The PDK used here is ASAP7 with modified .lib files: the timing, capacitance and power values were changed, while the .lef, .gds and wire RC files are unchanged. All results below are for the modified .lib, and differ from what the original PDK gives.

--- config.mk ---
export PLATFORM = asap7
export DESIGN_NAME = rsa_demo_core
export DESIGN_NICKNAME = d
export VERILOG_FILES = /design/src/rtl/rsa_demo_core.sv
export SDC_FILE = /design/constraint.sdc
export NUM_CORES = 1
export LEC_CHECK = 0
export ABC_AREA = 1
export BUFFER_PORTS_ARGS = -buffer_cell BUFx2_ASAP7_75t_R
export CAP_MARGIN = 5
export CORE_UTILIZATION = 60
export CORNER = TC
export CTS_CLUSTER_SIZE = 8
export DETAILED_ROUTE_END_ITERATION = 10
export GPL_TIMING_DRIVEN = 0
export PLACE_DENSITY = 0.9
export SYNTH_ARGS = -nofsm -noshare
export SYNTH_HDL_FRONTEND = slang
export SYNTH_SLANG_ARGS = --single-unit
export TC_NLDM_LIB_FILES = /design/modified/asap7sc7p5t_AO_RVT_TT_nldm_211120.lib /design/modified/asap7sc7p5t_INVBUF_RVT_TT_nldm_220122.lib /design/modified/asap7sc7p5t_OA_RVT_TT_nldm_211120.lib /design/modified/asap7sc7p5t_SIMPLE_RVT_TT_nldm_211120.lib /design/modified/asap7sc7p5t_SEQ_RVT_TT_nldm_220123.lib
--- constraint.sdc ---
# times in ps, capacitances in fF
create_clock -name clk -period 722 [get_ports clk]
set_input_delay 144.4 -clock clk [delete_from_list [all_inputs] [get_ports clk]]
set_output_delay 144.4 -clock clk [all_outputs]
set_load 1 [all_outputs]
--- src/rtl/rsa_demo_core.sv ---
// Self-running RSA demo: encrypts MSG with (N,E), decrypts with (N,D), and reports both results and a self-check on dbg.
// Fixed latency of 4*W*W+3 edges after reset release; no inputs, so there is no backpressure.
module rsa_demo_core #(
    parameter int           W   = 12,
    parameter logic [W-1:0] N   = W'(3233),
    parameter logic [W-1:0] E   = W'(17),
    parameter logic [W-1:0] D   = W'(2753),
    parameter logic [W-1:0] MSG = W'(65)
) (
    input  logic        clk,
    input  logic        rst,
    output logic [63:0] dbg
);

    localparam int             AW    = W + 2;
    localparam int             IW    = (W > 1) ? $clog2(W) : 1;
    localparam logic [IW-1:0]  LAST  = IW'(W - 1);
    localparam logic [AW-1:0]  N_EXT = AW'(N);
    localparam logic [W-1:0]   ONE   = W'(1);

    typedef enum logic [2:0] {
        LOAD_ENC,
        EXP,
        STORE_ENC,
        STORE_DEC,
        DONE
    } state_t;

    state_t         state_q, state_d;
    logic           phase_q, phase_d;
    logic           sub_q, sub_d;
    logic [W-1:0]   base_q, base_d;
    logic [W-1:0]   exp_q, exp_d;
    logic [W-1:0]   r_q, r_d;
    logic [AW-1:0]  acc_q, acc_d;
    logic [IW-1:0]  bit_q, bit_d;
    logic [IW-1:0]  cyc_q, cyc_d;
    logic [63:0]    dbg_q, dbg_d;

    // Interleaved modular multiply: r * (sub_q ? base : r), one multiplier bit per cycle, MSB first.
    logic [W-1:0]   op_b;
    logic [IW-1:0]  b_idx;
    logic           b_bit;
    logic [AW-1:0]  acc_dbl, acc_red, acc_add, acc_nx;

    always_comb begin
        op_b    = sub_q ? base_q : r_q;
        b_idx   = LAST - cyc_q;
        b_bit   = op_b[b_idx];
        acc_dbl = acc_q << 1;
        acc_red = (acc_dbl >= N_EXT) ? (acc_dbl - N_EXT) : acc_dbl;
        acc_add = acc_red + (b_bit ? AW'(r_q) : '0);
        acc_nx  = (acc_add >= N_EXT) ? (acc_add - N_EXT) : acc_add;
    end

    always_comb begin
        state_d = state_q;
        phase_d = phase_q;
        sub_d   = sub_q;
        base_d  = base_q;
        exp_d   = exp_q;
        r_d     = r_q;
        acc_d   = acc_q;
        bit_d   = bit_q;
        cyc_d   = cyc_q;
        dbg_d   = dbg_q;

        case (state_q)
            LOAD_ENC: begin
                base_d          = MSG;
                exp_d           = E;
                r_d             = ONE;
                acc_d           = '0;
                bit_d           = '0;
                cyc_d           = '0;
                sub_d           = 1'b0;
                phase_d         = 1'b0;
                dbg_d           = '0;
                dbg_d[W-1:0]    = MSG;
                state_d         = EXP;
            end
            EXP: begin
                acc_d = acc_nx;
                cyc_d = cyc_q + 1'b1;
                if (cyc_q == LAST) begin
                    acc_d = '0;
                    cyc_d = '0;
                    if (!sub_q) begin
                        r_d   = acc_nx[W-1:0];
                        sub_d = 1'b1;
                    end else begin
                        // Multiply always runs for fixed latency; a zero exponent bit just drops its product.
                        r_d   = exp_q[W-1] ? acc_nx[W-1:0] : r_q;
                        exp_d = exp_q << 1;
                        sub_d = 1'b0;
                        bit_d = bit_q + 1'b1;
                        if (bit_q == LAST) begin
                            bit_d   = '0;
                            state_d = phase_q ? STORE_DEC : STORE_ENC;
                        end
                    end
                end
            end
            STORE_ENC: begin
                dbg_d           = '0;
                dbg_d[W-1:0]    = r_q;
                base_d          = r_q;
                exp_d           = D;
                r_d             = ONE;
                phase_d         = 1'b1;
                state_d         = EXP;
            end
            STORE_DEC: begin
                dbg_d           = '0;
                dbg_d[W-1:0]    = r_q;
                dbg_d[63]       = 1'b1;
                dbg_d[62]       = (r_q != MSG);
                state_d         = DONE;
            end
            DONE: begin
            end
            default: state_d = LOAD_ENC;
        endcase
    end

    always_ff @(posedge clk or negedge rst) begin
        if (!rst) begin
            state_q <= LOAD_ENC;
            phase_q <= 1'b0;
            sub_q   <= 1'b0;
            base_q  <= '0;
            exp_q   <= '0;
            r_q     <= '0;
            acc_q   <= '0;
            bit_q   <= '0;
            cyc_q   <= '0;
            dbg_q   <= '0;
        end else begin
            state_q <= state_d;
            phase_q <= phase_d;
            sub_q   <= sub_d;
            base_q  <= base_d;
            exp_q   <= exp_d;
            r_q     <= r_d;
            acc_q   <= acc_d;
            bit_q   <= bit_d;
            cyc_q   <= cyc_d;
            dbg_q   <= dbg_d;
        end
    end

    assign dbg = dbg_q;

endmodule

--- asap7_excerpts/config.mk ---
# From asap7/config.mk (excerpt)
# A value set with ?= is a default, which the design's own settings replace.
export DONT_USE_CELLS          = *x1p*_ASAP7* *xp*_ASAP7*
export DONT_USE_CELLS          += SDF* ICG*
export MIN_ROUTING_LAYER       ?= M2
export MIN_CLK_ROUTING_LAYER   ?= M4
export MAX_ROUTING_LAYER       ?= M7
--- asap7_excerpts/tech.lef ---
# From asap7/lef/asap7_tech_1x_201209.lef (excerpt)
LAYER M2
  TYPE ROUTING ;
  DIRECTION HORIZONTAL ;
  WIDTH 0.018 ;
  PITCH 0.045 0.036 ;
END M2
LAYER M3
  TYPE ROUTING ;
  DIRECTION VERTICAL ;
  PITCH 0.036 ;
  WIDTH 0.018 ;
END M3
LAYER M4
  TYPE ROUTING ;
  DIRECTION HORIZONTAL ;
  PITCH 0.048 ;
  WIDTH 0.024 ;
END M4
LAYER M5
  TYPE ROUTING ;
  DIRECTION VERTICAL ;
  PITCH 0.048 ;
  WIDTH 0.024 ;
END M5
LAYER M6
  TYPE ROUTING ;
  DIRECTION HORIZONTAL ;
  PITCH 0.064 ;
  WIDTH 0.032 ;
END M6
LAYER M7
  TYPE ROUTING ;
  DIRECTION VERTICAL ;
  PITCH 0.064 ;
  WIDTH 0.032 ;
  TYPE ROUTING ;
  DIRECTION VERTICAL ;
END M7
# From asap7/lef/asap7sc7p5t_28_R_1x_220121a.lef (excerpt)
SITE asap7sc7p5t
  CLASS CORE ;
  SIZE 0.054 BY 0.270 ;
END asap7sc7p5t
--- asap7_excerpts/setRC.tcl ---
# From asap7/setRC.tcl (excerpt)
# Resistance in kohm and capacitance in fF, per um of wire. Final timing uses extracted values instead.
set_layer_rc -layer M2 -resistance 4.62311E-02 -capacitance 1.84542E-01
set_layer_rc -layer M3 -resistance 3.63251E-02 -capacitance 1.53955E-01
set_layer_rc -layer M4 -resistance 2.03083E-02 -capacitance 1.89434E-01
set_layer_rc -layer M5 -resistance 1.93005E-02 -capacitance 1.71593E-01
set_layer_rc -layer M6 -resistance 1.18619E-02 -capacitance 1.76146E-01
set_layer_rc -layer M7 -resistance 1.25311E-02 -capacitance 1.47030E-01
set_wire_rc -signal -resistance 3.23151E-02 -capacitance 1.73323E-01
set_wire_rc -clock -resistance 5.13971E-02 -capacitance 1.44549E-01
--- asap7_excerpts/modified/cells.lib ---
/* Modified .lib (not the original ASAP7 values) */
/* An excerpt, not the whole library; the values are the modified ones that the flow read. It holds,
   for a selection of cell families, the type with the most instances after synthesis of run 1. Some
   cells of the worst setup path after layout of run 1 are included. Delay tables are given for some
   arcs of that path, cut to the rows and columns near its slews and loads. The other tables are
   samples, cut to their first index points. Units and nominal conditions, the same in each file,
   are given once. Other cells, attributes and tables are omitted. */
/* /design/modified/asap7sc7p5t_AO_RVT_TT_nldm_211120.lib (modified) */
library (asap7sc7p5t_AO_RVT_TT_nldm_211120) {
  delay_model : table_lookup;
  capacitive_load_unit (1,ff);
  leakage_power_unit : "1pW";
  time_unit : "1ps";
  voltage_unit : "1V";
  nom_voltage : 0.7;
  lu_table_template (delay_template_7x7_x1) {
    variable_1 : input_net_transition;
    variable_2 : total_output_net_capacitance;
  }
  cell (AO32x1_ASAP7_75t_R) {
    area : 0.11664;
    leakage_power () {
      value : 83.2636;
    }
    pin (Y) {
      direction : output;
      function : "(A1 * A2 * A3) + (B1 * B2)";
      timing () {
        related_pin : "A1";
        timing_sense : positive_unate;
        timing_type : combinational;
        cell_rise (delay_template_7x7_x1) {
          index_1 ("5, 10");
          index_2 ("0.72, 1.44");
          values ( \
            "30.3941, 35.4351", \
            "32.1704, 37.2851" \
          );
        }
      }
    }
    pin (A1) {
      direction : input;
      capacitance : 0.633023;
    }
    pin (A2) {
      direction : input;
      capacitance : 0.525259;
    }
    pin (A3) {
      direction : input;
      capacitance : 0.586312;
    }
    pin (B1) {
      direction : input;
      capacitance : 0.558244;
    }
    pin (B2) {
      direction : input;
      capacitance : 0.505428;
    }
  }
}
/* /design/modified/asap7sc7p5t_INVBUF_RVT_TT_nldm_220122.lib (modified) */
library (asap7sc7p5t_INVBUF_RVT_TT_nldm_211120) {
  lu_table_template (delay_template_7x7_x1) {
    variable_1 : input_net_transition;
    variable_2 : total_output_net_capacitance;
  }
  power_lut_template (power_template_7x7_x1) {
    variable_1 : input_transition_time;
    variable_2 : total_output_net_capacitance;
  }
  cell (BUFx12f_ASAP7_75t_R) {
    area : 0.26244;
    pin (Y) {
      direction : output;
      function : "A";
      timing () {
        related_pin : "A";
        timing_sense : positive_unate;
        timing_type : combinational;
        cell_rise (delay_template_7x7_x1) {
          index_1 ("5, 10, 20, 40");
          index_2 ("11.52, 23.04, 46.08");
          values ( \
            "13.5092, 16.9266, 23.2619", \
            "14.8557, 18.2769, 24.6327", \
            "17.3034, 20.7269, 27.0641", \
            "21.0538, 24.5466, 30.9099" \
          );
        }
      }
    }
    pin (A) {
      direction : input;
      capacitance : 2.71774;
    }
  }
  cell (BUFx2_ASAP7_75t_R) {
    area : 0.0729;
    leakage_power () {
      value : 73.67;
    }
    pin (Y) {
      direction : output;
      function : "A";
    }
    pin (A) {
      direction : input;
      capacitance : 0.619764;
    }
  }
  cell (INVx1_ASAP7_75t_R) {
    area : 0.04374;
    leakage_power () {
      value : 34.2764;
    }
    pin (Y) {
      direction : output;
      function : "!A";
      internal_power () {
        related_pin : "A";
        rise_power (power_template_7x7_x1) {
          index_1 ("5, 10, 20");
          index_2 ("0.72, 1.44");
          values ( \
            "0.139812, 0.143471", \
            "0.133673, 0.137124", \
            "0.13152, 0.133701" \
          );
        }
      }
    }
    pin (A) {
      direction : input;
      capacitance : 0.805906;
    }
  }
  cell (INVx3_ASAP7_75t_R) {
    area : 0.0729;
    pin (Y) {
      direction : output;
      function : "!A";
      timing () {
        related_pin : "A";
        timing_sense : negative_unate;
        timing_type : combinational;
        cell_rise (delay_template_7x7_x1) {
          index_1 ("80, 160");
          index_2 ("1.44, 2.88, 5.76");
          values ( \
            "14.6282, 19.4013, 26.4683", \
            "19.7237, 26.1809, 36.1205" \
          );
        }
      }
    }
    pin (A) {
      direction : input;
      capacitance : 2.29692;
    }
  }
}
/* /design/modified/asap7sc7p5t_OA_RVT_TT_nldm_211120.lib (modified) */
library (asap7sc7p5t_OA_RVT_TT_nldm_211120) {
  lu_table_template (delay_template_7x7_x1) {
    variable_1 : input_net_transition;
    variable_2 : total_output_net_capacitance;
  }
  cell (OA21x2_ASAP7_75t_R) {
    area : 0.10206;
    leakage_power () {
      value : 129.81;
    }
    pin (Y) {
      direction : output;
      function : "(A1 * B) + (A2 * B)";
      timing () {
        related_pin : "A1";
        timing_sense : positive_unate;
        timing_type : combinational;
        cell_rise (delay_template_7x7_x1) {
          index_1 ("5, 10");
          index_2 ("1.44, 2.88, 5.76");
          values ( \
            "28.8178, 33.8564, 42.6017", \
            "30.8957, 35.9309, 44.6653" \
          );
        }
      }
    }
    pin (A1) {
      direction : input;
      capacitance : 0.52695;
    }
    pin (A2) {
      direction : input;
      capacitance : 0.555646;
    }
    pin (B) {
      direction : input;
      capacitance : 0.544021;
    }
  }
}
/* /design/modified/asap7sc7p5t_SIMPLE_RVT_TT_nldm_211120.lib (modified) */
library (asap7sc7p5t_SIMPLE_RVT_TT_nldm_211120) {
  lu_table_template (delay_template_7x7_x1) {
    variable_1 : input_net_transition;
    variable_2 : total_output_net_capacitance;
  }
  power_lut_template (power_template_7x7_x1) {
    variable_1 : input_transition_time;
    variable_2 : total_output_net_capacitance;
  }
  cell (AND2x2_ASAP7_75t_R) {
    area : 0.08748;
    leakage_power () {
      value : 119.829;
    }
    pin (Y) {
      direction : output;
      function : "(A * B)";
    }
    pin (A) {
      direction : input;
      capacitance : 0.473659;
    }
    pin (B) {
      direction : input;
      capacitance : 0.515796;
    }
  }
  cell (AND4x2_ASAP7_75t_R) {
    area : 0.11664;
    pin (Y) {
      direction : output;
      function : "(A * B * C * D)";
      timing () {
        related_pin : "A";
        timing_sense : positive_unate;
        timing_type : combinational;
        cell_rise (delay_template_7x7_x1) {
          index_1 ("10, 20");
          index_2 ("1.44, 2.88");
          values ( \
            "24.3258, 27.7523", \
            "26.1658, 29.5834" \
          );
        }
      }
    }
    pin (A) {
      direction : input;
      capacitance : 0.58222;
    }
    pin (B) {
      direction : input;
      capacitance : 0.540132;
    }
    pin (C) {
      direction : input;
      capacitance : 0.537709;
    }
    pin (D) {
      direction : input;
      capacitance : 0.5545;
    }
  }
  cell (FAx1_ASAP7_75t_R) {
    area : 0.20412;
    pin (CON) {
      direction : output;
      function : "(!A * !B) + (!A * !CI) + (!B * !CI)";
    }
    pin (SN) {
      direction : output;
      function : "(A * B * !CI) + (A * !B * CI) + (!A * B * CI) + (!A * !B * !CI)";
      timing () {
        related_pin : "CI";
        timing_sense : non_unate;
        timing_type : combinational;
        cell_fall (delay_template_7x7_x1) {
          index_1 ("5, 10, 20, 40");
          index_2 ("1.44, 2.88");
          values ( \
            "45.9513, 70.5525", \
            "47.1543, 71.8932", \
            "49.7751, 74.8467", \
            "55.4697, 80.5093" \
          );
        }
      }
    }
    pin (A) {
      direction : input;
      capacitance : 1.95485;
    }
    pin (B) {
      direction : input;
      capacitance : 2.13648;
    }
    pin (CI) {
      direction : input;
      capacitance : 1.59907;
    }
  }
  cell (MAJx2_ASAP7_75t_R) {
    area : 0.13122;
    leakage_power () {
      value : 114.052;
    }
    pin (Y) {
      direction : output;
      function : "(A * B) + (A * C) + (B * C)";
    }
    pin (A) {
      direction : input;
      capacitance : 0.639451;
    }
    pin (B) {
      direction : input;
      capacitance : 1.20665;
    }
    pin (C) {
      direction : input;
      capacitance : 1.02614;
    }
  }
  cell (NAND2x1_ASAP7_75t_R) {
    area : 0.08748;
    leakage_power () {
      value : 72.9884;
    }
    pin (Y) {
      direction : output;
      function : "(!A) + (!B)";
      internal_power () {
        related_pin : "B";
        rise_power (power_template_7x7_x1) {
          index_1 ("5, 10, 20");
          index_2 ("0.72, 1.44, 2.88");
          values ( \
            "0.283087, 0.294348, 0.303468", \
            "0.27195, 0.280773, 0.290978", \
            "0.260933, 0.267646, 0.277815" \
          );
        }
      }
    }
    pin (A) {
      direction : input;
      capacitance : 0.930772;
    }
    pin (B) {
      direction : input;
      capacitance : 0.930911;
    }
  }
  cell (NAND2x2_ASAP7_75t_R) {
    area : 0.1458;
    pin (Y) {
      direction : output;
      function : "(!A) + (!B)";
      timing () {
        related_pin : "B";
        timing_sense : negative_unate;
        timing_type : combinational;
        cell_fall (delay_template_7x7_x1) {
          index_1 ("5, 10, 20, 40");
          index_2 ("1.44, 2.88, 5.76");
          values ( \
            "5.35256, 7.05459, 10.3984", \
            "6.62412, 8.37536, 11.7457", \
            "8.29336, 10.6197, 14.305", \
            "10.4334, 13.653, 18.6704" \
          );
        }
      }
    }
    pin (A) {
      direction : input;
      capacitance : 1.80673;
    }
    pin (B) {
      direction : input;
      capacitance : 1.91715;
    }
  }
  cell (NOR2x1_ASAP7_75t_R) {
    area : 0.08748;
    leakage_power () {
      value : 59.9058;
    }
    pin (Y) {
      direction : output;
      function : "(!A * !B)";
      timing () {
        related_pin : "A";
        timing_sense : negative_unate;
        timing_type : combinational;
        cell_rise (delay_template_7x7_x1) {
          index_1 ("5, 10, 20");
          index_2 ("0.72, 1.44, 2.88");
          values ( \
            "12.5348, 16.324, 23.7889", \
            "14.5655, 18.3847, 25.8884", \
            "17.7898, 22.0395, 29.5834" \
          );
        }
      }
    }
    pin (A) {
      direction : input;
      capacitance : 1.28174;
    }
    pin (B) {
      direction : input;
      capacitance : 1.30199;
    }
  }
  cell (OR2x2_ASAP7_75t_R) {
    area : 0.08748;
    leakage_power () {
      value : 120.149;
    }
    pin (Y) {
      direction : output;
      function : "(A) + (B)";
      timing () {
        related_pin : "A";
        timing_sense : positive_unate;
        timing_type : combinational;
        cell_rise (delay_template_7x7_x1) {
          index_1 ("5, 10, 20");
          index_2 ("1.44, 2.88");
          values ( \
            "18.6901, 22.0981", \
            "20.4722, 23.8963", \
            "23.8738, 27.2537" \
          );
        }
      }
    }
    pin (A) {
      direction : input;
      capacitance : 0.481381;
    }
    pin (B) {
      direction : input;
      capacitance : 0.494726;
    }
  }
  cell (TIEHIx1_ASAP7_75t_R) {
    area : 0.04374;
    leakage_power () {
      value : 0.89437;
    }
    pin (H) {
      direction : output;
      function : "1";
    }
  }
  cell (XOR2x2_ASAP7_75t_R) {
    area : 0.16038;
    leakage_power () {
      value : 141.184;
    }
    pin (Y) {
      direction : output;
      function : "(A * !B) + (!A * B)";
      timing () {
        related_pin : "A";
        timing_sense : positive_unate;
        timing_type : combinational;
        when : "!B";
        cell_rise (delay_template_7x7_x1) {
          index_1 ("5, 10, 20");
          index_2 ("1.44, 2.88");
          values ( \
            "19.0378, 22.2665", \
            "20.0348, 23.2613", \
            "21.8833, 25.0948" \
          );
        }
      }
    }
    pin (A) {
      direction : input;
      capacitance : 1.07738;
    }
    pin (B) {
      direction : input;
      capacitance : 1.13728;
    }
  }
}
/* /design/modified/asap7sc7p5t_SEQ_RVT_TT_nldm_220123.lib (modified) */
library (asap7sc7p5t_SEQ_RVT_TT_nldm_220123) {
  lu_table_template (delay_template_7x7) {
    variable_1 : input_net_transition;
    variable_2 : total_output_net_capacitance;
  }
  power_lut_template (passive_power_template_7x1) {
    variable_1 : input_transition_time;
  }
  cell (DFFASRHQNx1_ASAP7_75t_R) {
    area : 0.37908;
    leakage_power () {
      value : 207.76;
    }
    pin (QN) {
      direction : output;
      function : "IQN";
      timing () {
        related_pin : "CLK";
        timing_sense : non_unate;
        timing_type : rising_edge;
        cell_fall (delay_template_7x7) {
          index_1 ("5, 10, 20");
          index_2 ("1.44, 2.88, 5.76, 11.52");
          values ( \
            "81.3862, 94.1025, 112.903, 143.164", \
            "83.8011, 96.5236, 115.324, 145.592", \
            "88.5037, 101.229, 120.033, 150.303" \
          );
        }
      }
    }
    pin (CLK) {
      direction : input;
      capacitance : 0.416609;
      internal_power () {
        when : "(!D * !RESETN * !SETN * !QN)";
        rise_power (passive_power_template_7x1) {
          index_1 ("5, 10");
          values ( \
            "0.3845, 0.380316" \
          );
        }
      }
    }
    pin (D) {
      direction : input;
      capacitance : 0.505511;
    }
    pin (RESETN) {
      direction : input;
      capacitance : 0.665811;
    }
    pin (SETN) {
      direction : input;
      capacitance : 0.971505;
    }
    ff (IQN,IQNN) {
      clear : "!SETN";
      clocked_on : "CLK";
      next_state : "!D";
      preset : "!RESETN";
    }
  }
}
The following results are with the modified .lib, not the original.
* Use of the excerpt's cells after synthesis of run 1
** Instances and area
- NAND2x1 :: count 165, area 14.434 um2
- INVx1 :: count 110, area 4.811 um2
- DFFASRHQNx1 :: count 76, area 28.810 um2
- BUFx2 :: count 64, area 4.666 um2
- NAND2x2 :: count 54, area 7.873 um2
- AND2x2 :: count 43, area 3.762 um2
- AO32x1 :: count 29, area 3.383 um2
- XOR2x2 :: count 24, area 3.849 um2
- OA21x2 :: count 7, area 0.714 um2
- MAJx2 :: count 4, area 0.525 um2
- OR2x2 :: count 4, area 0.350 um2
- BUFx12f :: count 3, area 0.787 um2
- NOR2x1 :: count 3, area 0.262 um2
- FAx1 :: count 1, area 0.204 um2
- AND4x2 :: count 1, area 0.117 um2
- INVx3 :: count 1, area 0.073 um2
- TIEHIx1 :: count 1, area 0.044 um2
- types not in the excerpt (22) :: count 140, area 19.348 um2
- total :: count 730, area 94.012 um2

* Cell delays on the worst setup path of the routed design of run 1
Loads are pin plus wire capacitance. Wire resistance can move a delay away from a plain table lookup.
** Start of the path
- Path type :: reg2reg
- Clock arrival at the launching flip-flop :: 47.5 ps
** Arcs
- DFFASRHQNx1 :: timing arc CLK -> QN, edge in and out rise -> fall, wire delay to the input 0.0 ps, input slew 17.6 ps, load 5.72 fF, cell delay 118.3 ps, arrival at the output 165.8 ps
- INVx3 :: timing arc A -> Y, edge in and out fall -> rise, wire delay to the input 0.6 ps, input slew 80.5 ps, load 4.38 fF, cell delay 23.0 ps, arrival at the output 189.4 ps
- BUFx6f :: timing arc A -> Y, edge in and out rise -> rise, wire delay to the input 0.3 ps, input slew 27.9 ps, load 10.16 fF, cell delay 20.3 ps, arrival at the output 209.9 ps
- NAND3x1 :: timing arc B -> Y, edge in and out rise -> fall, wire delay to the input 1.5 ps, input slew 16.4 ps, load 1.46 fF, cell delay 10.6 ps, arrival at the output 222.1 ps
- NAND2x1 :: timing arc B -> Y, edge in and out fall -> rise, wire delay to the input 0.2 ps, input slew 13.8 ps, load 1.00 fF, cell delay 10.1 ps, arrival at the output 232.3 ps
- NAND2x1 :: timing arc B -> Y, edge in and out rise -> fall, wire delay to the input 0.1 ps, input slew 12.8 ps, load 0.98 fF, cell delay 7.6 ps, arrival at the output 240.1 ps
- NAND2x1 :: timing arc B -> Y, edge in and out fall -> rise, wire delay to the input 0.1 ps, input slew 14.2 ps, load 1.03 fF, cell delay 10.3 ps, arrival at the output 250.4 ps
- NAND2x1 :: timing arc B -> Y, edge in and out rise -> fall, wire delay to the input 0.1 ps, input slew 12.4 ps, load 2.05 fF, cell delay 10.1 ps, arrival at the output 260.6 ps
- NAND2x2 :: timing arc B -> Y, edge in and out fall -> rise, wire delay to the input 0.2 ps, input slew 19.5 ps, load 4.68 fF, cell delay 16.1 ps, arrival at the output 276.9 ps
- BUFx12f :: timing arc A -> Y, edge in and out rise -> rise, wire delay to the input 0.5 ps, input slew 24.8 ps, load 14.67 fF, cell delay 18.3 ps, arrival at the output 295.8 ps
- AND4x2 :: timing arc A -> Y, edge in and out rise -> rise, wire delay to the input 1.8 ps, input slew 14.7 ps, load 2.63 fF, cell delay 28.0 ps, arrival at the output 325.5 ps
- FAx1 :: timing arc CI -> SN, edge in and out rise -> fall, wire delay to the input 0.1 ps, input slew 16.1 ps, load 1.47 fF, cell delay 49.0 ps, arrival at the output 374.7 ps
- [3 not listed]
- NAND2x2 :: timing arc B -> Y, edge in and out fall -> rise, wire delay to the input 0.2 ps, input slew 8.9 ps, load 3.27 fF, cell delay 10.8 ps, arrival at the output 444.7 ps
- NAND2x2 :: timing arc B -> Y, edge in and out rise -> fall, wire delay to the input 0.4 ps, input slew 17.9 ps, load 3.06 fF, cell delay 10.3 ps, arrival at the output 455.4 ps
- NAND2x2 :: timing arc B -> Y, edge in and out fall -> rise, wire delay to the input 0.2 ps, input slew 12.2 ps, load 3.30 fF, cell delay 11.8 ps, arrival at the output 467.5 ps
- NAND2x2 :: timing arc B -> Y, edge in and out rise -> fall, wire delay to the input 0.5 ps, input slew 18.2 ps, load 4.14 fF, cell delay 11.7 ps, arrival at the output 479.7 ps
- NAND2x2 :: timing arc B -> Y, edge in and out fall -> rise, wire delay to the input 0.3 ps, input slew 15.0 ps, load 6.44 fF, cell delay 17.5 ps, arrival at the output 497.5 ps
- NAND2x2 :: timing arc B -> Y, edge in and out rise -> fall, wire delay to the input 0.7 ps, input slew 28.9 ps, load 4.71 fF, cell delay 14.5 ps, arrival at the output 512.7 ps
- NAND2x2 :: timing arc B -> Y, edge in and out fall -> rise, wire delay to the input 0.5 ps, input slew 18.8 ps, load 3.76 fF, cell delay 14.5 ps, arrival at the output 527.8 ps
- BUFx12f :: timing arc A -> Y, edge in and out rise -> rise, wire delay to the input 0.3 ps, input slew 19.4 ps, load 20.81 fF, cell delay 18.2 ps, arrival at the output 546.3 ps
- NAND2x2 :: timing arc B -> Y, edge in and out rise -> fall, wire delay to the input 3.9 ps, input slew 21.3 ps, load 1.98 fF, cell delay 9.3 ps, arrival at the output 559.4 ps
- NAND2x2 :: timing arc B -> Y, edge in and out fall -> rise, wire delay to the input 0.1 ps, input slew 10.6 ps, load 2.38 fF, cell delay 9.9 ps, arrival at the output 569.4 ps
- NAND2x1 :: timing arc B -> Y, edge in and out rise -> fall, wire delay to the input 0.4 ps, input slew 14.6 ps, load 2.24 fF, cell delay 11.1 ps, arrival at the output 580.9 ps
- NAND2x2 :: timing arc B -> Y, edge in and out fall -> rise, wire delay to the input 0.3 ps, input slew 17.6 ps, load 0.59 fF, cell delay 8.6 ps, arrival at the output 589.7 ps
** End of the path
- Data arrival time :: 589.7 ps
- Data required time :: 746.1 ps
- Path slack :: 156.4 ps

The following results are with the modified .lib, not the original.
==> summary.txt, run 1 <==
Run status
  • Status: finished clean

Power
  • P_int: ~0.14 mW
  • Leakage: just under 70 nW
  • P_sw: approximately 0.05 mW
  • Pwr dens: 1780 mW/mm²
  • VDD IR max: 1.18 mV
  • Net Sw Frac: 27.3%
  • Sequential Power Share: 55.2%
  • Logic pwr share: roughly 6.4%
  • Final Power: 0.186 mW
  • Clock power frac: 38.3%

STA
  • Slew @ Worst Pin: between 200 and 300 ps
  • Period utilization: around four fifths
  • Unrepaired setup endpoints after global routing: false
  • Post-Route Skew: around 4 ps
  • Setup TNS Final: 0 ps
  • Hold slack: 85.4 ps
  • Count of final setup violators: 0
  • Slew Limit Headroom: approximately 18%
  • Max-slew violation count: 0
  • Hold Violations, Final: 0
  • Tmin final: between 500 and 600 ps
  • Setup ws final: around 160 ps
  • FMAX: around 1800 MHz

Routing
  • Vias: between 6k and 7k
  • Routed wl M4: approximately 180 µm
  • Final wirelength: between 1500 and 2000 µm
  • M3 wire length: around 850 µm
  • Vias per cell: roughly 6.3
  • Wire length on M2: 547 µm
  • Drt wl/cell: between 1.5 and 2 µm
  • DRC: 0
  • Post-route ant nets: 0
  • Initial DRC Count: approximately 190
  • Drt first pass iters: 4

Yosys
  • Synth area leaders: DFFASRHQNx1 (31%), NAND2x1 (15%), NAND2x2 (8.4%)
  • Mapped Avg Cell Area: approximately 0.13 µm²
  • Adder-Cell Fraction of Synth Area: 0.775%
  • Post-synthesis cell area: ~94 µm²
  • Largest family of logic cells by synthesized area: simple AND/OR/NAND/NOR gates
  • Yosys top cell area share: between 30 and 40%
  • Simple-gate share of the synthesized area: around 42%
  • Synth warn: 1
  • Synthesis-stage register bit count: 76
  • Compound-gate portion of the synthesized area: approximately 7.6%
  • Synth unique cells: 39
  • Xor/xnor share of the synthesized area: roughly 6.3%
  • Part of the Yosys area used for sequential elements: 30.6%
  • Syn Inst Count: 730
  • Synth area leader: DFFASRHQNx1

Setup path
  • Reg2Reg Depth: 26
  • Crit start category: flip-flop
  • WP data arrival: 590 ps
  • CP Class: reg2reg
  • Crit. End Element: flip-flop
  • Worst-path fanout max: 10
  • Critical Path RT: between 700 and 800 ps
  • RR Startpoint: sub_q$_DFFE_PN0P_
  • R2r endpoint: r_q[3]$_DFFE_PN0P_
  • R2R setup slack: roughly 160 ps

Global routing
  • Largest net degree at the start of global routing: between 70 and 80
  • GRT Total Usage: about a tenth
  • Overflow after GRT: 0
  • Vias in the first global route: ~5.7k
  • Global-route wire length before repair: 2680 µm

Clock network
  • Root Buffer: BUFx4
  • Clock sinks: between 70 and 80
  • CTS tree: done
  • PostCTS Resize Cnt: 0
  • # hold bufs at CTS: 0
  • Clock Path Buffers: 2
  • CTS Buf Count: 9
  • Clock latency on the worst-skew pair: 49 ps
  • Reg clk slew, reported paths: 18 ps
  • H-tree levels: 3
  • Setup bufs post-CTS: 0

Final layout
  • Commonest non-fill, non-tap cell in the layout: NAND2x1
  • N_diodes: 0
  • FF/Latch Area: between 20 and 30 µm²
  • Area grow syn2layout: 11.2%
  • Nets: ~880
  • Area of the multi-input gates: ~54 µm²
  • Fillers: approximately 800
  • Most frequent cells in the layout: NAND2x1 (165), INVx1 (111), BUFx2 (79), DFFASRHQNx1 (76), TIEHIx1 (76)
  • Fin cells: just under 1k
  • Proportion of layout cells with a drive suffix above 1: roughly 30%

Floorplan
  • Initial Util: between 60% and 70%
  • Die width: around 15 µm
  • Die Ht: ~15 µm
  • FP Rows: 46
  • CORE AREA: 155 µm²
  • Die area: 211 µm²
  • I/O pin cnt: 66

Job
  • Max-cap check violation count: 0

Hold path
  • Worst Hold Class: reg2reg
  • Hold path cells: 2
  • Worst Hold Launch: bit_q[1]$_DFFE_PN0P_
  • Hold Path Sink: bit_q[1]$_DFFE_PN0P_

Placement
  • IO buf count: 15
  • Dpl ws: around 160 ps
  • HPWL after DPL: ~1300 µm
  • Placed Instances: ~960
  • GPL Wtd Cong: 0.564
==> power by group through the flow <==
| stage | clock network, mW | logic, mW | registers (mW) |
|---|---|---|---|
| finish | 0.0714 | 0.0120 | 0.103 |
| global route | 0.0748 | 0.0131 | 0.103 |
| CTS | 0.0707 | 0.0115 | 0.103 |
| detailed placement | 0 | 0.0115 | 0.106 |
| global placement | 0 | 0.0114 | 0.106 |
| floorplan | 0 | 0.00925 | 0.106 |
==> sequential cells by signal, summed over array words and instances (netlist names) <==
| signal | cells |
|---|---|
| state_q | 3 |
| cyc_q | 4 |
| phase_q | 1 |
| acc_q | 13 |
| sub_q | 1 |
| dbg | 14 |
| base_q | 12 |
| r_q | 12 |
| exp_q | 12 |
| bit_q | 4 |
==> critical path: stages (launching register included) <==
cell and delay (ps):
DFFASRHQNx1 118, INVx3 23, BUFx6f 20, NAND3x1 11, NAND2x1 10, NAND2x1 8
NAND2x1 10, NAND2x1 10, NAND2x2 16, BUFx12f 18, AND4x2 28, FAx1 49
AND2x2 25, AND2x4 15, AND3x4 19, NAND2x2 11, NAND2x2 10, NAND2x2 12
NAND2x2 12, NAND2x2 18, NAND2x2 14, NAND2x2 15, BUFx12f 18, NAND2x2 9
NAND2x2 10, NAND2x1 11, NAND2x2 9
==> metal layers <==
layer / share of wire [%] / track usage [%] / vias up
M7: 0 / 0 / -
M6: 0 / 0 / 0
M5: 1.8 / 1.59 / 0
M4: 11 / 2.15 / 49
M3: 53 / 20.9 / 427
M2: 34 / 22.1 / 3272
M1: - / - / 2383
==> layout make-up <==
class                      count  area share [%]
multi-input combinational    465            51.4
sequential                    76            27.6
buffer                        75            6.18
clock buffer                   9           0.879
tie                          126            5.27
inverter                     112            4.76
tap                           92            2.57
timing repair buffer          15            1.05
clock inverter                 6           0.391
==> synthesized netlist by cell type <==
cell type / count
XOR2x1: 5
XNOR2x2: 5
BUFx4f: 4
XNOR2x1: 2
FAx1: 1
AND3x1: 19
AO21x1: 14
AND2x2: 43
BUFx6f: 3
XOR2x2: 24
MAJx2: 4
BUFx4: 1
NAND2x1: 165
NOR2x1: 3
INVx4: 1
AOI22x1: 8
AND3x4: 2
BUFx2: 64
OR5x1: 2
AND4x1: 1
OR2x2: 4
INVx3: 1
NAND3x1: 49
AO32x1: 29
OA21x2: 7
AND2x4: 8
TIELOx1: 1
OR3x1: 1
NAND3x2: 4
AND3x2: 2
TIEHIx1: 1
AOI21x1: 3
DFFASRHQNx1: 76
NAND2x2: 54
INVx1: 110
OR4x1: 2
OAI21x1: 3
AND4x2: 1
BUFx12f: 3
==> logic make-up after synthesis <==
group                      Yosys count
and+or+nand+nor                    360
buffers and inverters              187
DFF                                 76
AOI/OAI and AO/OA                   64
xor gates and xnor gates            36
adders and majority gates            5
other                                2
==> worst max-delay path by stage <==
stage	startpoint	end	slack, ps
floorplan	sub_q$_DFFE_PN0P_	acc_q[5]$_DFFE_PN0P_	198
global placement	sub_q$_DFFE_PN0P_	r_q[3]$_DFFE_PN0P_	169
detailed placement	sub_q$_DFFE_PN0P_	acc_q[5]$_DFFE_PN0P_	164
CTS	cyc_q[1]$_DFFE_PN0P_	r_q[3]$_DFFE_PN0P_	159
global route	cyc_q[1]$_DFFE_PN0P_	r_q[3]$_DFFE_PN0P_	131
finish	sub_q$_DFFE_PN0P_	r_q[3]$_DFFE_PN0P_	156
==> metrics by stage <==
step	instance area (µm²)	util, %
after floorplan	99.4	-
after global placement	103	66.6
after detailed placement	103	66.6
after CTS	105	67.5
after global routing	105	67.5
final	105	67.5
No activity file was read; power rests on OpenSTA's default activity.
==> inputs of run 2 (changes only) <==
ABC_AREA = 0   (was 1)
clock period = 535 ps   (was 722 ps; I/O delays follow)
The following results are with the modified .lib, not the original.
==> run 2 against run 1 <==
Compared with the run above: the run now ends with setup timing unresolved; synthesized area shrank 0.79%; clock power up 46%; core utilization rose by 5.1 points; global-route usage increased by 3.1 points; sequential cell count stayed put; largest cell class unchanged; wire length grew 39%.
==> summary.txt, run 2 <==
Run status
  • Status: finished, violations left
  • Failing checks: setup timing

STA
  • FMAX: roughly 1200 MHz
  • Max-slew violation count: 0
  • Hold Violations, Final: 0
  • Unrepaired setup endpoints after global routing: true
  • Period utilization: 157%
  • Count of final setup violators: 25
  • Post-Route Skew: about 4.9 ps
  • Setup ws final: -303 ps
  • Slew @ Worst Pin: around 260 ps
  • Tmin final: roughly 840 ps
  • Slew Limit Headroom: between 20% and 30%

Routing
  • Final wirelength: 2230 µm
  • Initial DRC Count: about 320
  • DRC: 0
  • Post-route ant nets: 0
  • Drt first pass iters: 4
  • Vias: roughly 7.6k
  • Vias per cell: 7.72
  • Drt wl/cell: approximately 2.3 µm

Setup path
  • Reg2Reg Depth: 21
  • RR Startpoint: cyc_q[0]$_DFFE_PN0P_
  • Crit path cell chain: BUFx3 > INVx1 > OA211x2 > OAI21x1 > AOI22x1 > BUFx3 > OA211x2 > AND2x2 > FAx1 > OA21x2 > OA211x2 > BUFx3 > NOR3x1 > OA21x2 > OR5x1 > OA21x2 > OAI21x1 > AO211x2 > BUFx3 > AO221x1 > AO32x1
  • Worst-path fanout max: 6
  • WP data arrival: about 860 ps
  • CP Class: reg2reg
  • Crit-path most repeated cell: BUFx3
  • Crit path max-delay cell type: DFFASRHQNx1
  • R2R setup slack: -303 ps
  • Crit start category: flip-flop
  • R2r endpoint: acc_q[5]$_DFFE_PN0P_
  • Max incr delay on CP: between 90 and 100 ps
  • Critical Path RT: 559 ps
  • Crit. End Element: flip-flop
  • Critical Path Start: cyc_q[0]$_DFFE_PN0P_

Placement
  • GPL Wtd Cong: approximately 0.60
  • Post-DP Area: 102 µm²
  • Placed Instances: ~920
  • Dpl ws: -439 ps
  • IO buf count: 15
  • HPWL after DPL: roughly 1600 µm

Power
  • Pwr dens: around 2400 mW/mm²
  • VDD IR max: 1.18 mV
  • Leakage: ~73 nW
  • Final Power: ~0.26 mW

Clock network
  • Clock Path Buffers: 2
  • Root Buffer: BUFx4
  • CTS Buf Count: 9
  • Clock sinks: 76
  • CTS tree: done
  • # hold bufs at CTS: 0
  • Clock latency on the worst-skew pair: roughly 50 ps
  • Reg clk slew, reported paths: between 15 and 20 ps
  • H-tree levels: 3

Final layout
  • Final core utilization: slightly above 70%
  • Commonest non-fill, non-tap cell in the layout: BUFx2
  • Area grow syn2layout: 17.5%
  • N_diodes: 0
  • Max reg flops: 14
  • Nets: ~900
  • Fin cells: 990
  • Most frequent cells in the layout: BUFx2 (91), DFFASRHQNx1 (76), TIEHIx1 (76), INVx1 (63)
  • Proportion of layout cells with a drive suffix above 1: 39.1%
  • Fin area: approximately 110 µm²

Yosys
  • Part of the Yosys area used for sequential elements: roughly 30%
  • Most common cell in the netlist: BUFx2
  • Synth warn: 1
  • Synth unique cells: 46
  • Syn Inst Count: between 600 and 700
  • Synth top cells by count: BUFx2 (79), DFFASRHQNx1 (76), INVx1 (66)
  • Yosys top cell area share: between 30 and 40%
  • Mapped Avg Cell Area: ~0.13 µm²
  • Synthesis-stage register bit count: 76
  • Post-synthesis cell area: 93.3 µm²
  • Synth area leader: DFFASRHQNx1
  • Async S/R FF share, synth: between 90% and 100%
  • Synth area leaders: DFFASRHQNx1 (31%), BUFx2 (6.2%), XNOR2x2 (3.8%)
  • Primary FF master, synth: DFFASRHQNx1

Hold path
  • Worst Hold Class: in2async

Floorplan
  • CORE AREA: roughly 150 µm²
  • FP Rows: 45
  • I/O pin cnt: 66
  • Die area: roughly 210 µm²
  • Initial Util: between 60% and 70%
  • Die width: about 14 µm
  • Die Ht: about 14 µm

Global routing
  • GRT Total Usage: around an eighth
  • Global-route wire length before repair: 3410 µm
  • Largest net degree at the start of global routing: between 70 and 80
  • Vias in the first global route: 6667
  • Overflow after GRT: 0

Job
  • Max-cap check violation count: 0
## run 2: through the flow
| stage | setup TNS (ps) | hold slack (ps) |
|---|---|---|
| floorplan | -8253 | 77.4 |
| global placement | -9770 | 80.1 |
| detailed placement | -10030 | 81.8 |
| CTS | -6893 | 80.9 |
| global route | -7395 | 79.1 |
| finish | -7043 | 76.2 |
## run 2: repair_timing
| item | 4_1_cts | 5_1_grt |
|---|---|---|
| pin swaps | 35 | 37 |
| resized for setup | 19 | 12 |
| setup buffers | 36 | 15 |
| endpoints found under the setup margin | 25 | 25 |
| cloned | 0 | 1 |
## run 2: kinds of logic (layout without fill, tap and decap cells)
kind of cell	count (synthesis)	after routing	share of synthesized area, %
compound gates	219	219	31.2
xor+xnor	27	27	4.64
simple gates	208	208	21.6
buf+inv	155	236	10.4
other cells	2	126	0.0938
flops	76	76	30.9
fa+ha+maj	8	8	1.20
## run 2: critical path, delay by kind of cell (launching register included)
| kind | cells | cell delay [ps] |
|---|---|---|
| AOI/OAI and AO/OA | 12 | 505 |
| adders and majority gates | 1 | 29 |
| buffers and inverters | 5 | 97 |
| DFF | 1 | 94 |
| and+or+nand+nor | 3 | 81 |
## run 2: how the worst max path moves through the flow
| stage | to | slack, ps | cells after the start |
|---|---|---|---|
| floorplan | acc_q[7]$_DFFE_PN0P_ | -368 | 19 |
| global placement | r_q[1]$_DFFE_PN0P_ | -428 | 19 |
| detailed placement | acc_q[1]$_DFFE_PN0P_ | -439 | 19 |
| CTS | acc_q[5]$_DFFE_PN0P_ | -297 | 20 |
| global route | acc_q[5]$_DFFE_PN0P_ | -316 | 21 |
| finish | acc_q[5]$_DFFE_PN0P_ | -303 | 21 |
## run 2: layout make-up
type                            count  area (µm²)
Multi-Input combinational cell    462        55.2
Tie cell                          126        5.51
Buffer                             88        6.91
Inverter                           66        2.93
Sequential cell                    76        28.8
Timing Repair Buffer               66        6.20
Fill cell                         694        41.3
Clock buffer                       10       0.991
Tap cell                           90        2.62
Clock inverter                      6       0.437
## run 2: layer usage
metal,GRT usage [%],up-vias,wire [µm]
M4,3.90,63,372
M7,0,-,0
M1,-,2739,-
M2,28.9,4054,668
M5,3.05,2,46
M6,0,0,0
M3,26.4,781,1140
## run 2: where the power goes
part | total, mW | switching [mW] | leakage, nW | internal [mW]
clock network | 0.104 | 0.0635 | 0.925 | 0.0406
logic | 0.0163 | 0.0108 | 64.1 | 0.00544
registers | 0.139 | 0 | 8.10 | 0.139
==> inputs of run 3 (changes only) <==
REMOVE_ABC_BUFFERS = 1   (was unset)
The following results are with the modified .lib, not the original.
==> run 3 against run 2 <==
Compared with the run above: sequential power about the same; clock power about the same; core utilization decreased by 3.4 points; count of clock-buffer cells in the layout decreased by 1; via count decreased by 1.1%; die area unchanged; sequential share of layout area increased by 1.3 points; sequential cell count unchanged; wire length increased by 1.9%; the flow still finishes with violations (setup timing); register-to-register slack got worse by 21 ps; combinational power decreased by 42%; total power decreased by 2.2%.
==> summary.txt, run 3 (same netlist as run 2, synthesis figures left out) <==
Power
  • Leakage: between 60 and 70 nW
  • Pwr dens: between 2000 and 2500 mW/mm²
  • Final Power: roughly 0.25 mW
  • VDD IR max: 1.15 mV

STA
  • Max-slew violation count: 0
  • Slew @ Worst Pin: between 200 and 300 ps
  • Post-Route Skew: 4.23 ps
  • FMAX: around 1200 MHz
  • Unrepaired setup endpoints after global routing: true
  • Count of final setup violators: 25
  • Setup TNS Final: -7609 ps
  • Period utilization: 161%
  • Tmin final: 859 ps
  • Setup ws final: -324 ps
  • Slew Limit Headroom: between 10% and 20%
  • Hold Violations, Final: 0

Floorplan
  • CORE AREA: 151 µm²
  • I/O pin cnt: 66
  • FP Rows: 45
  • Initial Util: between 60% and 70%
  • Die area: around 210 µm²
  • Die Ht: between 10 and 15 µm
  • Die width: about 14 µm

Setup path
  • Critical Path RT: 559 ps
  • CP Class: reg2reg
  • Worst-path fanout max: 8
  • R2R setup slack: -324 ps
  • Crit start category: flip-flop
  • Crit. End Element: flip-flop
  • WP data arrival: ~880 ps

Job
  • Max-cap check violation count: 0

Clock network
  • H-tree levels: 3
  • Reg clk slew, reported paths: 20 ps
  • CTS Buf Count: 9
  • Root Buffer: BUFx4
  • Clock sinks: 76
  • # hold bufs at CTS: 0
  • Clock Path Buffers: 2
  • Clock latency on the worst-skew pair: around 51 ps
  • CTS tree: done

Global routing
  • Vias in the first global route: 6734
  • GRT Total Usage: 12.6%
  • Global-route wire length before repair: roughly 3400 µm
  • Overflow after GRT: 0
  • Largest net degree at the start of global routing: between 70 and 80

Routing
  • Drt wl/cell: between 2 and 2.5 µm
  • Final wirelength: between 2000 and 2500 µm
  • DRC: 0
  • Vias per cell: 8.18
  • Vias: 7553
  • Initial DRC Count: about 210
  • Drt first pass iters: 4
  • Post-route ant nets: 0

Final layout
  • Area grow syn2layout: 12.1%
  • Area of the multi-input gates: 55.1 µm²
  • Fillers: 610
  • Most frequent cells in the layout: DFFASRHQNx1 (76), TIEHIx1 (76), INVx1 (66), BUFx3 (58), TIELOx1 (50)
  • Max reg flops: 14
  • FF/Latch Area: 28.8 µm²
  • Proportion of layout cells with a drive suffix above 1: between 30% and 40%
  • N_diodes: 0
  • Nets: between 800 and 900

Placement
  • HPWL after DPL: ~1500 µm
  • IO buf count: 15
  • GPL Wtd Cong: around 0.6

Run status
  • Status: finished, violations left
  • Failing checks: setup timing

Hold path
  • Worst Hold Class: in2async
[run 3: changes by cell type in the layout (fill, tap and decap cells not counted), sizes merged]
cell,change
BUF,-69
INV,+1
AO21,+1
[run 3: report_power, final]
part           leakage (nW)  switching [mW]  internal (mW)  total, mW
combinational          59.0         0.00927       0.000116    0.00944
clock                 0.974          0.0654         0.0401      0.106
sequential             8.10               0          0.139      0.139
[run 3: area by class of cell]
class | count | share of cell area, %
Multi-Input combinational cell | 463 | 52.7
Sequential cell | 76 | 27.6
Timing Repair Buffer | 86 | 7.77
Tie cell | 126 | 5.27
Inverter | 66 | 2.78
Tap cell | 90 | 2.51
Clock buffer | 9 | 0.879
Clock inverter | 7 | 0.516
[run 3: repair_timing]
action,4_1_cts,5_1_grt
gates resized for setup,11,12
setup buffers,45,27
endpoints found under the setup margin,25,25
pin swaps,32,26
gates cloned,2,0
[run 3: final timing paths]
kind,startpoint,end,cells after the start
setup / recovery,cyc_q[0]$_DFFE_PN0P_,r_q[1]$_DFFE_PN0P_,20
hold / removal,rst,dbg[1]$_DFFE_PN0P_,1
setup reg to reg,cyc_q[0]$_DFFE_PN0P_,r_q[1]$_DFFE_PN0P_,20
hold reg to reg,exp_q[5]$_DFFE_PN0P_,exp_q[5]$_DFFE_PN0P_,1
max in group asynchronous,rst,exp_q[6]$_DFFE_PN0P_,1
min in group clk,exp_q[5]$_DFFE_PN0P_,exp_q[5]$_DFFE_PN0P_,1
[run 3: critical path, cell delays in order (launching register included)]
cell and delay [ps]:
DFFASRHQNx1 88, BUFx3 25, INVx1 21, OA211x2 64
OAI21x1 30, AOI22x1 27, OA211x2 67, AND2x2 19
FAx1 28, OA21x2 43, OA211x2 45, NOR3x1 34
OA21x2 51, OR5x1 47, OA21x2 37, BUFx6f 16
OAI21x1 23, AO211x2 59, BUFx3 21, AO211x2 40
AO32x2 40
[run 3: routing by layer]
| layer | routed length, µm | up-vias | track usage (%) |
|---|---|---|---|
| M7 | 0 | - | 0 |
| M6 | 2 | 0 | 0 |
| M5 | 93 | 2 | 4.26 |
| M4 | 357 | 118 | 3.55 |
| M3 | 1200 | 791 | 26.9 |
| M2 | 621 | 4034 | 26.6 |
| M1 | - | 2608 | - |
[run 3: through the flow]
| stage | hold WS [ps] | instances | setup slack, ps | area [µm²] | util, % |
|---|---|---|---|---|---|
| 2_1_floorplan | 77.4 | 730 | -515 | 91.8 | - |
| 3_3_place_gp | 81.3 | 835 | -597 | 95.6 | 63.3 |
| 3_5_place_dp | 82.1 | 835 | -611 | 95.6 | 63.3 |
| 4_1_cts | 80.9 | 898 | -317 | 102 | 67.3 |
| 5_1_grt | 81.5 | 923 | -336 | 105 | 69.3 |
| 6_report | 77.4 | 923 | -324 | 105 | 69.3 |
